### src/rtl/arbitro_comparador_6bit.sv
// Round-robin arbiter that shares one 6-bit set-membership comparator between N requesters.
// It also keeps a saturating count of positive answers.
module arbitro_comparador_6bit #(
  parameter int N          = 4,
  parameter int ANCHO_CONT = 16
) (
  input  logic                  Reloj,
  input  logic                  Reset_n,
  input  logic [N-1:0]          Solicitud,
  input  logic [6*N-1:0]        Dato,
  output logic [N-1:0]          Concedido,
  output logic                  Listo,
  output logic                  Resultado,
  output logic [5:0]            OperandoComparador,
  input  logic                  SalidaComparador,
  output logic [ANCHO_CONT-1:0] ContadorAciertos
);

  localparam int PW  = (N > 1) ? $clog2(N) : 1;
  localparam int PW1 = PW + 1;
  localparam logic [N-1:0] UNO_N = N'(1);

  // state     | meaning
  // LIBRE     | idle, arbitrating among pending requests
  // CONSULTA  | operand on comparator, capturing its answer
  // RESPUESTA | Listo and grant visible for one cycle
  typedef enum logic [1:0] {
    LIBRE     = 2'd0,
    CONSULTA  = 2'd1,
    RESPUESTA = 2'd2
  } estado_t;

  estado_t               r_estado, w_estado_sig;
  logic [PW-1:0]         r_puntero, w_puntero_sig;
  logic [PW-1:0]         r_idx, w_idx_sig;
  logic [N-1:0]          r_concedido, w_concedido_sig;
  logic                  r_listo, w_listo_sig;
  logic                  r_resultado, w_resultado_sig;
  logic [5:0]            r_operando, w_operando_sig;
  logic [ANCHO_CONT-1:0] r_contador, w_contador_sig;

  logic [5:0]            w_dato [N];
  logic                  w_hay;
  logic [PW-1:0]         w_sel;
  logic [PW:0]           w_pos;

  for (genvar g = 0; g < N; g++) begin : g_dato
    assign w_dato[g] = Dato[6*g +: 6];
  end

  // Search starts at the pointer and wraps at N-1, so N need not be a power of two.
  always_comb begin
    w_hay = 1'b0;
    w_sel = '0;
    w_pos = '0;
    for (int k = 0; k < N; k++) begin
      w_pos = {1'b0, r_puntero} + PW1'(k);
      if (w_pos >= PW1'(N)) begin
        w_pos = w_pos - PW1'(N);
      end
      if (!w_hay && Solicitud[w_pos[PW-1:0]]) begin
        w_hay = 1'b1;
        w_sel = w_pos[PW-1:0];
      end
    end
  end

  always_comb begin
    w_estado_sig    = r_estado;
    w_puntero_sig   = r_puntero;
    w_idx_sig       = r_idx;
    w_concedido_sig = r_concedido;
    w_listo_sig     = r_listo;
    w_resultado_sig = r_resultado;
    w_operando_sig  = r_operando;
    w_contador_sig  = r_contador;
    case (r_estado)
      LIBRE: begin
        w_concedido_sig = '0;
        w_listo_sig     = 1'b0;
        if (w_hay) begin
          w_idx_sig       = w_sel;
          w_concedido_sig = UNO_N << w_sel;
          w_operando_sig  = w_dato[w_sel];
          w_estado_sig    = CONSULTA;
        end
      end
      CONSULTA: begin
        w_resultado_sig = SalidaComparador;
        w_listo_sig     = 1'b1;
        if (SalidaComparador && !(&r_contador)) begin
          w_contador_sig = r_contador + ANCHO_CONT'(1);
        end
        w_estado_sig = RESPUESTA;
      end
      RESPUESTA: begin
        w_listo_sig     = 1'b0;
        w_concedido_sig = '0;
        w_puntero_sig   = (r_idx == PW'(N-1)) ? '0 : r_idx + PW'(1);
        w_estado_sig    = LIBRE;
      end
      default: begin
        w_estado_sig = LIBRE;
      end
    endcase
  end

  always_ff @(posedge Reloj) begin
    if (!Reset_n) begin
      r_estado    <= LIBRE;
      r_puntero   <= '0;
      r_idx       <= '0;
      r_concedido <= '0;
      r_listo     <= 1'b0;
      r_resultado <= 1'b0;
      r_operando  <= '0;
      r_contador  <= '0;
    end else begin
      r_estado    <= w_estado_sig;
      r_puntero   <= w_puntero_sig;
      r_idx       <= w_idx_sig;
      r_concedido <= w_concedido_sig;
      r_listo     <= w_listo_sig;
      r_resultado <= w_resultado_sig;
      r_operando  <= w_operando_sig;
      r_contador  <= w_contador_sig;
    end
  end

  assign Concedido          = r_concedido;
  assign Listo              = r_listo;
  assign Resultado          = r_resultado;
  assign OperandoComparador = r_operando;
  assign ContadorAciertos   = r_contador;

endmodule
### config.mk
export PLATFORM = asap7
export DESIGN_NAME = arbitro_comparador_6bit
export DESIGN_NICKNAME = d
export VERILOG_FILES = /design/src/rtl/arbitro_comparador_6bit.sv
export SDC_FILE = /design/constraint.sdc
export NUM_CORES = 1
export LEC_CHECK = 0
export ABC_AREA = 1
export ABC_CLOCK_PERIOD_IN_PS = 700
export BUFFER_PORTS_ARGS = -buffer_cell BUFx2_ASAP7_75t_R
export CAP_MARGIN = 15
export CORE_ASPECT_RATIO = 1.1
export CORE_MARGIN = 3
export CORE_UTILIZATION = 55
export CORNER = TC
export DETAILED_ROUTE_END_ITERATION = 8
export PLACE_DENSITY = 0.81
export SYNTH_ARGS = -nofsm -noshare
export SYNTH_HDL_FRONTEND = slang
export SYNTH_SLANG_ARGS = --single-unit
### constraint.sdc
# times in ps, capacitances in fF
create_clock -name Reloj -period 700 [get_ports Reloj]
set_clock_uncertainty 20 [all_clocks]
set_input_delay 105 -clock Reloj [delete_from_list [all_inputs] [get_ports Reloj]]
set_output_delay 105 -clock Reloj [all_outputs]
set_load 1 [all_outputs]
==> Word-level counts from Yosys, hierarchy flattened <==
Index checks and enable logic that the tools add are counted.
Widths: inputs -> output; s select.
{ "totals": {"elab_cells": 76, "reg_bits": 34, "out_inout_bits": 28} }
{ "classes": {"reduce_logical": 15, "n_mux": 29, "order_cmp": 9, "eq_ne": 4, "shift": 1, "n_addsub": 9, "bitwise_logic": 1} }
{ "op_table": {"columns": ["operator", "n"], "rows": [
  ["$mux 2", 10],
  ["$add 16x1->16 const B", 1],
  ["$reduce_and 16->1", 1],
  ["$bmux 6 s2", 1],
  ["$ge 3x3->1 const B", 4],
  ["$lt 2x3->1 const B", 4],
  ["$mux 6", 2],
  ["$bmux 1 s2", 4],
  ["$mux 1", 8],
  ["$pmux 4 s2", 1],
  ["$sub 2x1->2 const B", 4],
  ["$add 2x2->3 const B", 2],
  ["$eq 2x2->1 const B", 2],
  ["$logic_and 1x1->1", 4],
  ["$logic_not 1->1", 4],
  ["$mux 4", 1],
  ["$pmux 2 s2", 1],
  ["$reduce_and 2->1", 2],
  ["$reduce_bool 2->1", 2],
  ["$shl 1x2->4 const A", 1],
  ["$add 2x1->3 const B", 1],
  ["$ge 2x3->1 const B", 1],
  ["$not 2->3", 1],
  ["$add 2x1->2 const B", 1],
  ["5 further kinds", 5]
]} }

==> Depth between registers and ports, before layout <==
Gate-level depths: netlist of run 1.
{ "depth": {"word_depth": 18, "mapped_depth": 13, "mapped_depth_nobuf": 11} }

==> Worst setup path before layout of run 1 <==
No wires, ideal clock.
{ "synth_timing": {"path_type": "input -> register", "from": "in Solicitud[0]", "to": "reg r_operando[0] (netlist: OperandoComparador[0])", "required_ps": 659.4, "path_buffers": 1, "path_slack_ps": 357.1, "path_stages": 11, "arrival_ps": 302.3, "cell_sequence": "NOR2x1 > NOR2x1 > NAND2x1 > NAND2x1 > NOR2x1 > OAI21x1 > BUFx6f > NAND2x1 > AOI21x1 > NOR2x1 > AOI21x1"} }
{ "synth_via": {"elab_chain_cells": 16, "elab_cells_between_ends": 27, "classes_between": "19 x mux; 1 x bitwise; 7 x reduce/logical"} }
{ "synth_lines": {"columns": ["item", "line_no", "source"], "rows": [
  ["from (decl)", "9", "input logic [N-1:0] Solicitud,"],
  ["$bmux 1 s2", "61", "if (!w_hay && Solicitud[w_pos[PW-1:0]]) begin"],
  ["$mux 1 (not written as such)", "61", null],
  ["$mux 1", "61", null],
  ["$logic_not 1->1", "61", null],
  ["$logic_and 1x1->1", "61", null],
  ["$mux 1", "61", null],
  ["$logic_not 1->1", "61", null],
  ["$logic_and 1x1->1", "61", null],
  ["$mux 1", "61", null],
  ["$logic_not 1->1", "61", null],
  ["$logic_and 1x1->1", "61", null],
  ["$mux 2", "61", null],
  ["$not 2->3 (not written as such)", "84", "w_operando_sig = w_dato[w_sel];"],
  ["$bmux 6 s2", "84", null],
  ["$mux 6 (not written as such) (2 in series)", "84", null],
  ["to (signal assigned)", "125", "r_operando <= w_operando_sig;"],
  ["to (decl)", "39", "logic [5:0] r_operando, w_operando_sig;"]
]} }
Several ways; a longest one is shown, not always the timed one. The select of a mux whose other input is x is not followed.
A chain may end at the register's enable or synchronous reset.

==> Worst setup path in the final report of run 1 <==
{ "layout_timing": {"from": "reg r_puntero[0]", "to": "reg r_operando[2] (netlist: OperandoComparador[2])"} }
{ "layout_via": {"elab_chain_cells": 18, "elab_cells_between_ends": 42, "classes_between": "7 x add/sub; 4 x order compare; 23 x mux; 1 x bitwise; 7 x reduce/logical"} }
{ "layout_lines": {"columns": ["item", "line_no", "source"], "rows": [
  ["from (decl)", "34", "logic [PW-1:0] r_puntero, w_puntero_sig;"],
  ["from (signal assigned)", "120", "r_puntero <= w_puntero_sig;"],
  ["parallel branches: the longest is 18 deep, another holds $add 2x1->3", null, null]
]} }
Several ways; the timed one is not identified. The select of a mux whose other input is x is not followed.

==> results of run 1 <==
==> kinds of logic after synthesis <==
family          share of synthesized area
simple gates                        0.318
compound gates                      0.260
buf+inv                            0.0956
flops                               0.289
xor+xnor                           0.0378
==> registers in the layout, indices dropped and copies added (netlist names) <==
signal              flops
ContadorAciertos       16
Concedido               4
Listo                   1
r_estado                2
r_puntero               2
Resultado               1
r_idx                   2
OperandoComparador      6
==> stage by stage <==
stage / std cells / utilization / cell area [µm²]
CTS: 410 / 0.678 / 39.8
floorplan: 295 / - / 34.3
detailed placement: 402 / 0.666 / 39.1
finish: 410 / 0.678 / 39.8
global placement: 402 / 0.666 / 39.1
global route: 410 / 0.678 / 39.8
==> power breakdown <==
part | internal [W] | switching, W | total [W]
combinational | 0.0000233 | 0.0000373 | 0.0000606
clock | 0.0000150 | 0.0000195 | 0.0000345
sequential | 0.0000648 | 0.00000401 | 0.0000688
total | 0.000103 | 0.0000609 | 0.000164
==> per-layer routing <==
metal	wire, µm	vias up	track usage
M7	0	-	0
M6	0	0	0
M5	47	0	0.0230
M4	87	33	0.0283
M3	335	101	0.0860
M2	236	1234	0.0810
M1	-	1040	-
==> synthesized netlist by cell type <==
cell type	count	area share
AO22x1	3	0.011
AND3x1	6	0.015
INVx2	2	0.0034
OR2x2	2	0.0051
OR4x1	1	0.0030
BUFx6f	3	0.013
NOR2x1	49	0.12
AO32x1	2	0.0068
BUFx12f	1	0.0076
DFFHQNx1	34	0.29
INVx3	2	0.0042
OAI21x1	20	0.068
NAND2x1	48	0.12
AND2x2	6	0.015
XOR2x2	6	0.028
OA21x2	4	0.012
INVx4	1	0.0025
OA211x2	2	0.0068
NOR3x1	4	0.019
NAND3x1	1	0.0047
BUFx3	2	0.0051
AO31x2	1	0.0068
XNOR2x2	1	0.0047
BUFx2	3	0.0064
INVx1	42	0.054
NOR2x2	2	0.0085
AOI21x1	33	0.11
AOI211x1	1	0.0051
AO21x1	12	0.031
XOR2x1	1	0.0051
==> final cells by class <==
class	count	area (µm²)
clock buffer	8	0.714
inverter	47	2.19
multi-input combinational	205	21.1
sequential	34	9.91
fill	343	18.9
timing repair buffer	58	4.23
tap	58	1.69
==> critical path: stages (launching register included) <==
cell and delay, ps:
DFFHQNx1 116, INVx4 37, NOR2x1 29, NOR2x2 25
NAND2x1 15, NAND2x1 22, NOR2x1 21, OAI21x1 66
INVx3 44, NOR3x1 22, NOR2x1 18, AOI21x1 13
==> final timing paths <==
check | startpoint | to | cells after the start
max reg2reg | r_puntero[0] | OperandoComparador[2] | 11
min reg2reg | ContadorAciertos[2] | ContadorAciertos[2] | 1
min | ContadorAciertos[2] | ContadorAciertos[2] | 1
max | r_puntero[0] | OperandoComparador[2] | 11
==> impl_metrics.json, run 1 <==
{
  "period_needed_ps": 466,
  "cp.required_ps": 719,
  "period_share": 0.665,
  "ant_nets": 0,
  "io_pins": 59,
  "grtUsageTotal": 0.0446,
  "hp-class": "reg -> reg",
  "tightest_slew_ps": 190,
  "core_um2": 58.8,
  "viasPerCell": 5.87,
  "critical_path_class": "reg -> reg",
  "cts_sinks": 34,
  "synth_nets": 326,
  "grt_pass1_vias": 2376,
  "drt-initial-drc-count": 34,
  "cp_max_fo": 14,
  "syn_inst": 295,
  "slew_headroom": 0.407,
  "drt-total-wl_um": 707,
  "netlist_area_um2": 34.3,
  "clkTransAtPathRegs_ps": 33,
  "setup_viol": 0,
  "worstPathArrival_ps": 485,
  "dieArea_um2": 193,
  "finalSetupTns_ps": 0,
  "htreeDepth": 2,
  "seq_area_frac_synth": 0.289,
  "cp-start-kind": "flip-flop",
  "drv_slew": 0,
  "ys_ff_latch": 34,
  "antenna-diode-count": 0,
  "final_common_cell": "BUFx2",
  "cts_resized": 0,
  "post-cts-setup-buffer-count": 0,
  "synth.distinct_cells": 30,
  "synth.avg_cell_area_um2": 0.116,
  "yosys_warnings": 1,
  "status": "complete, no violations",
  "holdWs_ps": 33.3,
  "syn2layout_area_growth_pct": 16.1,
  "setup_ws_ps": 234,
  "first_pass_iters": 4,
  "nNetsFinal": 382,
  "mostFrequentLayoutCells": "63 x BUFx2, 49 x NOR2x1, 48 x NAND2x1",
  "clkLatencyLatePin_ps": 52,
  "hold_viol": 0,
  "holdBufCountCts": 0,
  "vias": 2408,
  "io_buffers": 58,
  "wire_per_inst_um": 1.72,
  "leakage_nw": 31.8,
  "cts_buffer_depth": 2,
  "place_ws_ps": 239,
  "grt_pass1_wl_um": 1120,
  "drive_above_1_share": 0.270,
  "maxCapViolCount": 0,
  "die_w_um": 13.5,
  "cts_tree": "built",
  "overflow": 0,
  "peakVddDrop_uv": 1130,
  "drc": 0,
  "grt_max_degree": 20,
  "initial_core_util": 0.584,
  "power.density_mw_per_mm2": 4120,
  "finalPower_w": 0.000164,
  "crit_path_end_kind": "flip-flop",
  "grt_setup_unrepaired": "no",
  "dp_hpwl_um": 599,
  "core.rowCount": 29,
  "gp_congestion": 0.551,
  "die_h_um": 14.3,
  "max_freq_ghz": 2.15,
  "numCtsBuffers": 5,
  "r2r_slack_ps": 234,
  "root_buffer": "BUFx2"
}
Note: power is estimated with default switching activity, not from simulation.
==> inputs of run 2 (changes only) <==
--- a/config.mk
+++ b/config.mk
@@ -6,7 +6,7 @@
 export NUM_CORES = 1
 export LEC_CHECK = 0
 export ABC_AREA = 1
-export ABC_CLOCK_PERIOD_IN_PS = 700
+export ABC_CLOCK_PERIOD_IN_PS = 430
 export BUFFER_PORTS_ARGS = -buffer_cell BUFx2_ASAP7_75t_R
 export CAP_MARGIN = 15
 export CORE_ASPECT_RATIO = 1.1
==> constraint.sdc (replaced) <==
# times in ps, capacitances in fF
create_clock -name Reloj -period 430 [get_ports Reloj]
set_clock_uncertainty 20 [all_clocks]
set_input_delay 64.5 -clock Reloj [delete_from_list [all_inputs] [get_ports Reloj]]
set_output_delay 64.5 -clock Reloj [all_outputs]
set_load 1 [all_outputs]
==> run 2 against run 1 <==
Net effect:
- total power increased by 81%
- sequential power increased by 61%
- sequential share of layout area shrank 0.62 points
- die area unchanged
- worst hold slack worse by 24 ps
- utilization is 1.7 points higher
- cell area is 2.6% higher
- routed wire length is 3.1% higher
- largest cell class unchanged
- largest power group unchanged
==> impl_metrics.json, run 2 (same netlist as run 1, synthesis figures left out) <==
{
  "io_pins": 59,
  "grtUsageTotal": 0.0468,
  "p_sw_frac": 0.345,
  "max_freq_ghz": 2.44,
  "vias": 2457,
  "grt_setup_unrepaired": "no",
  "hp-class": "in -> reg",
  "mostFrequentLayoutCells": "63 x BUFx2, 49 x NOR2x1, 48 x NAND2x1",
  "clkTransAtPathRegs_ps": 35,
  "drive_above_1_share": 0.284,
  "numCtsBuffers": 5,
  "core.rowCount": 29,
  "viasPerCell": 5.89,
  "cp.required_ps": 462,
  "maxCapViolCount": 0,
  "nNetsFinal": 389,
  "first_pass_iters": 2,
  "power.share.combinational": 0.348,
  "period_share": 0.954,
  "syn2layout_area_growth_pct": 19.1,
  "overflow": 0,
  "cts_sinks": 34,
  "htreeDepth": 2,
  "drc": 0,
  "final_util": 0.695,
  "grt_pass1_wl_um": 1180,
  "internal-power_w": 0.000195,
  "die_h_um": 14.3,
  "antenna-diode-count": 0,
  "cts_buffer_depth": 2,
  "largest_reg_flops": 16,
  "slew_headroom": 0.629,
  "clkLatencyLatePin_ps": 52,
  "root_buffer": "BUFx2",
  "cts_resized": 0,
  "cts_tree": "built",
  "period_needed_ps": 410,
  "status": "complete, no violations",
  "initial_core_util": 0.584,
  "power.density_mw_per_mm2": 7270,
  "power.switching_w": 0.000102,
  "crit_path_end_kind": "flip-flop",
  "final_common_cell": "BUFx2",
  "finalSetupTns_ps": 0,
  "setup_viol": 0,
  "critical_path_class": "reg -> reg",
  "post-cts-setup-buffer-count": 0,
  "fin_cells": 417,
  "hold_viol": 0,
  "tightest_slew_ps": 119,
  "leakage_nw": 33.6,
  "grt_max_degree": 15,
  "fill_cells": 362,
  "core_um2": 58.8,
  "dieArea_um2": 193,
  "ant_nets": 0,
  "cp_max_fo": 8,
  "cp-start-kind": "flip-flop",
  "worstPathArrival_ps": 442,
  "finalPower_w": 0.000297,
  "drt-initial-drc-count": 38,
  "drv_slew": 0,
  "p_clk_frac": 0.278,
  "holdBufCountCts": 0,
  "gp_congestion": 0.529,
  "seq_power_share": 0.374,
  "drt-total-wl_um": 729,
  "grt_pass1_vias": 2484,
  "io_buffers": 58,
  "peakVddDrop_uv": 1740,
  "dp_hpwl_um": 635,
  "wire_per_inst_um": 1.75,
  "dp_cells": 409,
  "die_w_um": 13.5
}
## run 2: changes by cell type in the layout (fill, tap and decap cells not counted)
cell	change
BUFx24	+1
BUFx4f	-2
BUFx10	+1
BUFx3	+7
## run 2: path summary, 6_finish.rpt
| check | from | endpoint | slack, ps | cells past startpoint |
|---|---|---|---|---|
| hold reg to reg | ContadorAciertos[8] | ContadorAciertos[8] | 32 | 1 |
| setup / recovery | r_puntero[0] | Concedido[1] | 20 | 9 |
| hold / removal | Dato[11] | OperandoComparador[5] | 10 | 3 |
| setup reg to reg | r_puntero[0] | Concedido[1] | 20 | 9 |
## run 2: critical path, stage by stage (launching register included)
cell and delay, ps:
DFFHQNx1 96, BUFx3 40, XNOR2x2 46, NAND2x1 19, NAND2x1 15, NOR2x1 19
NAND2x1 15, NAND2x1 47, NOR2x1 50, AO22x1 41
## run 2: power by group through the flow
stage / combinational, W / clock [W] / sequential, W
after floorplan: 0.0000871 / 0 / 0.000114
after global placement: 0.000103 / 0 / 0.000115
after detailed placement: 0.000104 / 0 / 0.000116
after CTS: 0.000105 / 0.0000833 / 0.000111
after global routing: 0.000110 / 0.0000862 / 0.000112
final: 0.000103 / 0.0000826 / 0.000111
## run 2: routing by layer
metal	vias up	routed length [µm]	global-route usage
M1	1054	-	-
M2	1264	230	0.0851
M3	106	346	0.0904
M4	33	97	0.0292
M5	0	55	0.0246
M6	0	0	0
M7	-	0	0
## run 2: per-stage QoR
| step | area [µm²] | setup WS, ps | hold slack, ps |
|---|---|---|---|
| 2_1_floorplan | 34.3 | 87.1 | 31.4 |
| 3_3_place_gp | 39.7 | 30.4 | 32.6 |
| 3_5_place_dp | 39.7 | 22.1 | 33.6 |
| 4_1_cts | 40.9 | 19.0 | 7.58 |
| 5_1_grt | 40.9 | 5.89 | 4.89 |
| 6_report | 40.9 | 20.0 | 9.60 |
## run 2: final cells by class
| cell class | instances | area, µm² | area share |
|---|---|---|---|
| repair buffers | 65 | 4.84 | 0.118 |
| multi-input cells | 205 | 21.1 | 0.517 |
| well taps | 58 | 1.69 | 0.0414 |
| flip-flops and latches | 34 | 9.91 | 0.243 |
| inverters | 47 | 2.19 | 0.0535 |
| clock buffers | 8 | 1.12 | 0.0275 |
==> inputs of run 3 (changes only) <==
--- a/config.mk
+++ b/config.mk
@@ -11,10 +11,11 @@
 export CAP_MARGIN = 15
 export CORE_ASPECT_RATIO = 1.1
 export CORE_MARGIN = 3
-export CORE_UTILIZATION = 55
+export CORE_UTILIZATION = 50
 export CORNER = TC
 export DETAILED_ROUTE_END_ITERATION = 8
-export PLACE_DENSITY = 0.81
+export MAX_ROUTING_LAYER = M5
+export PLACE_DENSITY = 0.75
 export SYNTH_ARGS = -nofsm -noshare
 export SYNTH_HDL_FRONTEND = slang
 export SYNTH_SLANG_ARGS = --single-unit
==> run 3 against run 2 <==
Net effect:
- cell area decreased by 1.6%
- flip-flop and latch count unchanged
- count of clock-buffer cells in the layout decreased by 2
- clock power decreased by 38%
- via count decreased by 0.16%
- cell count unchanged
- critical path type unchanged
- die area increased by 5.6%
- non-clock buffer count decreased by 4
- sequential share of layout area increased by 0.40 points
- maximum frequency increased by 4.3%
- total power decreased by 11%
- worst hold slack improved by 0.25 ps
==> impl_metrics.json, run 3 (same netlist as run 1, synthesis figures left out) <==
{
  "grt_pass1_vias": 2358,
  "initial_core_util": 0.523,
  "critPathMaxStageDelay_ps": 59,
  "die_w_um": 13.9,
  "slowest_stage": "DFFHQNx1",
  "clkTransAtPathRegs_ps": 35,
  "cp-start-kind": "flip-flop",
  "drt-initial-drc-count": 41,
  "largest_reg_flops": 16,
  "drv_slew": 0,
  "drt-total-wl_um": 716,
  "cts_buffer_depth": 2,
  "dp_cells": 409,
  "max_freq_ghz": 2.54,
  "vias": 2453,
  "die_h_um": 14.7,
  "worstPathArrival_ps": 423,
  "final-seq-area_um2": 9.91,
  "period_needed_ps": 393,
  "cts_resized": 0,
  "fill_cells": 391,
  "wire_per_inst_um": 1.72,
  "overflow": 0,
  "slew_headroom": 0.416,
  "root_buffer": "BUFx2",
  "htreeDepth": 2,
  "hp-class": "in -> reg",
  "dieArea_um2": 204,
  "post-cts-setup-buffer-count": 0,
  "crit_chain": "BUFx6f > INVx4 > NOR2x1 > NOR2x1 > NAND2x1 > NAND2x1 > NOR2x1 > NAND2x1 > NAND2x1 > NOR2x1 > AO22x1",
  "viasPerCell": 5.88,
  "maxCapViolCount": 0,
  "grt_max_degree": 20,
  "ant_nets": 0,
  "nNetsFinal": 385,
  "place_ws_ps": 44.5,
  "finalSetupTns_ps": 0,
  "cts_tree": "built",
  "holdBufCountCts": 0,
  "numCtsBuffers": 5,
  "peakVddDrop_uv": 1570,
  "grt_pass1_wl_um": 1150,
  "drive_above_1_share": 0.276,
  "status": "complete, no violations",
  "power.density_mw_per_mm2": 6570,
  "core.rowCount": 31,
  "leakage_nw": 32.4,
  "gp_congestion": 0.587,
  "core_um2": 65.5,
  "io_buffers": 58,
  "syn2layout_area_growth_pct": 17.2,
  "clkLatencyLatePin_ps": 52,
  "setup_viol": 0,
  "final_common_cell": "BUFx2",
  "dp_hpwl_um": 612,
  "fin_cells": 417,
  "multi_input_area_um2": 21.1,
  "cp_max_fo": 14,
  "io_pins": 59,
  "first_pass_iters": 4,
  "period_share": 0.914,
  "critical_path_class": "reg -> reg",
  "crit_path_end_kind": "flip-flop",
  "tightest_slew_ps": 187,
  "setup_ws_ps": 37.0,
  "mostFrequentLayoutCells": "63 x BUFx2, 49 x NOR2x1, 48 x NAND2x1",
  "cts_sinks": 34,
  "antenna-diode-count": 0,
  "drc": 0,
  "grtUsageTotal": 0.0565,
  "hold_viol": 0,
  "grt_setup_unrepaired": "no",
  "cp.required_ps": 460
}
==> run 3: cell count changes in the layout (fill, tap and decap cells not counted), sizes merged <==
cell | previous run | this run
BUF | 73 | 67
INV | 47 | 49
==> run 3: path summary, 6_finish.rpt <==
path / start / endpoint / slack [ps] / cells after the start
max: r_puntero[0] / Concedido[1] / 37 / 11
min: Dato[6] / OperandoComparador[0] / 10 / 3
max reg2reg: r_puntero[0] / Concedido[1] / 37 / 11
min reg2reg: ContadorAciertos[2] / ContadorAciertos[2] / 31 / 1
==> run 3: power by group <==
part	switching, W	total, W	internal, W	leakage (nW)
Combinational	0.0000623	0.000102	0.0000392	24.2
Sequential	0.00000546	0.000111	0.000105	7.55
Clock	0.0000335	0.0000515	0.0000180	0.631
Total	0.000101	0.000264	0.000163	32.4
==> run 3: final cells by class <==
| cell class | instances | area share |
|---|---|---|
| Multi-Input combinational cell | 205 | 0.525 |
| Sequential cell | 34 | 0.247 |
| Timing Repair Buffer | 61 | 0.113 |
| Inverter | 47 | 0.0544 |
| Tap cell | 62 | 0.0450 |
| Clock buffer | 6 | 0.0120 |
| Clock inverter | 2 | 0.00363 |
==> run 3: metrics by stage <==
stage	power [W]	util	hold WS, ps	cell area [µm²]
floorplan	0.000201	-	31.4	34.3
global placement	0.000217	0.604	32.6	39.6
detailed placement	0.000218	0.604	33.2	39.6
CTS	0.000266	0.613	8.21	40.2
global route	0.000275	0.613	6.10	40.2
finish	0.000264	0.613	9.86	40.2
==> run 3: critical path, delay by kind of cell (launching register included) <==
| kind | cells | cell delay (ps) |
|---|---|---|
| and+or+nand+nor | 8 | 219 |
| DFF | 1 | 59 |
| buffers and inverters | 2 | 46 |
| AOI/OAI and AO/OA | 1 | 40 |
==> run 3: metal layers <==
layer	routed length (µm)	vias up	global-route usage
M1	-	1046	-
M2	248	1248	0.0820
M3	328	120	0.0843
M4	81	39	0.0227
M5	58	0	0.0236
M6	0	0	-
M7	0	-	-
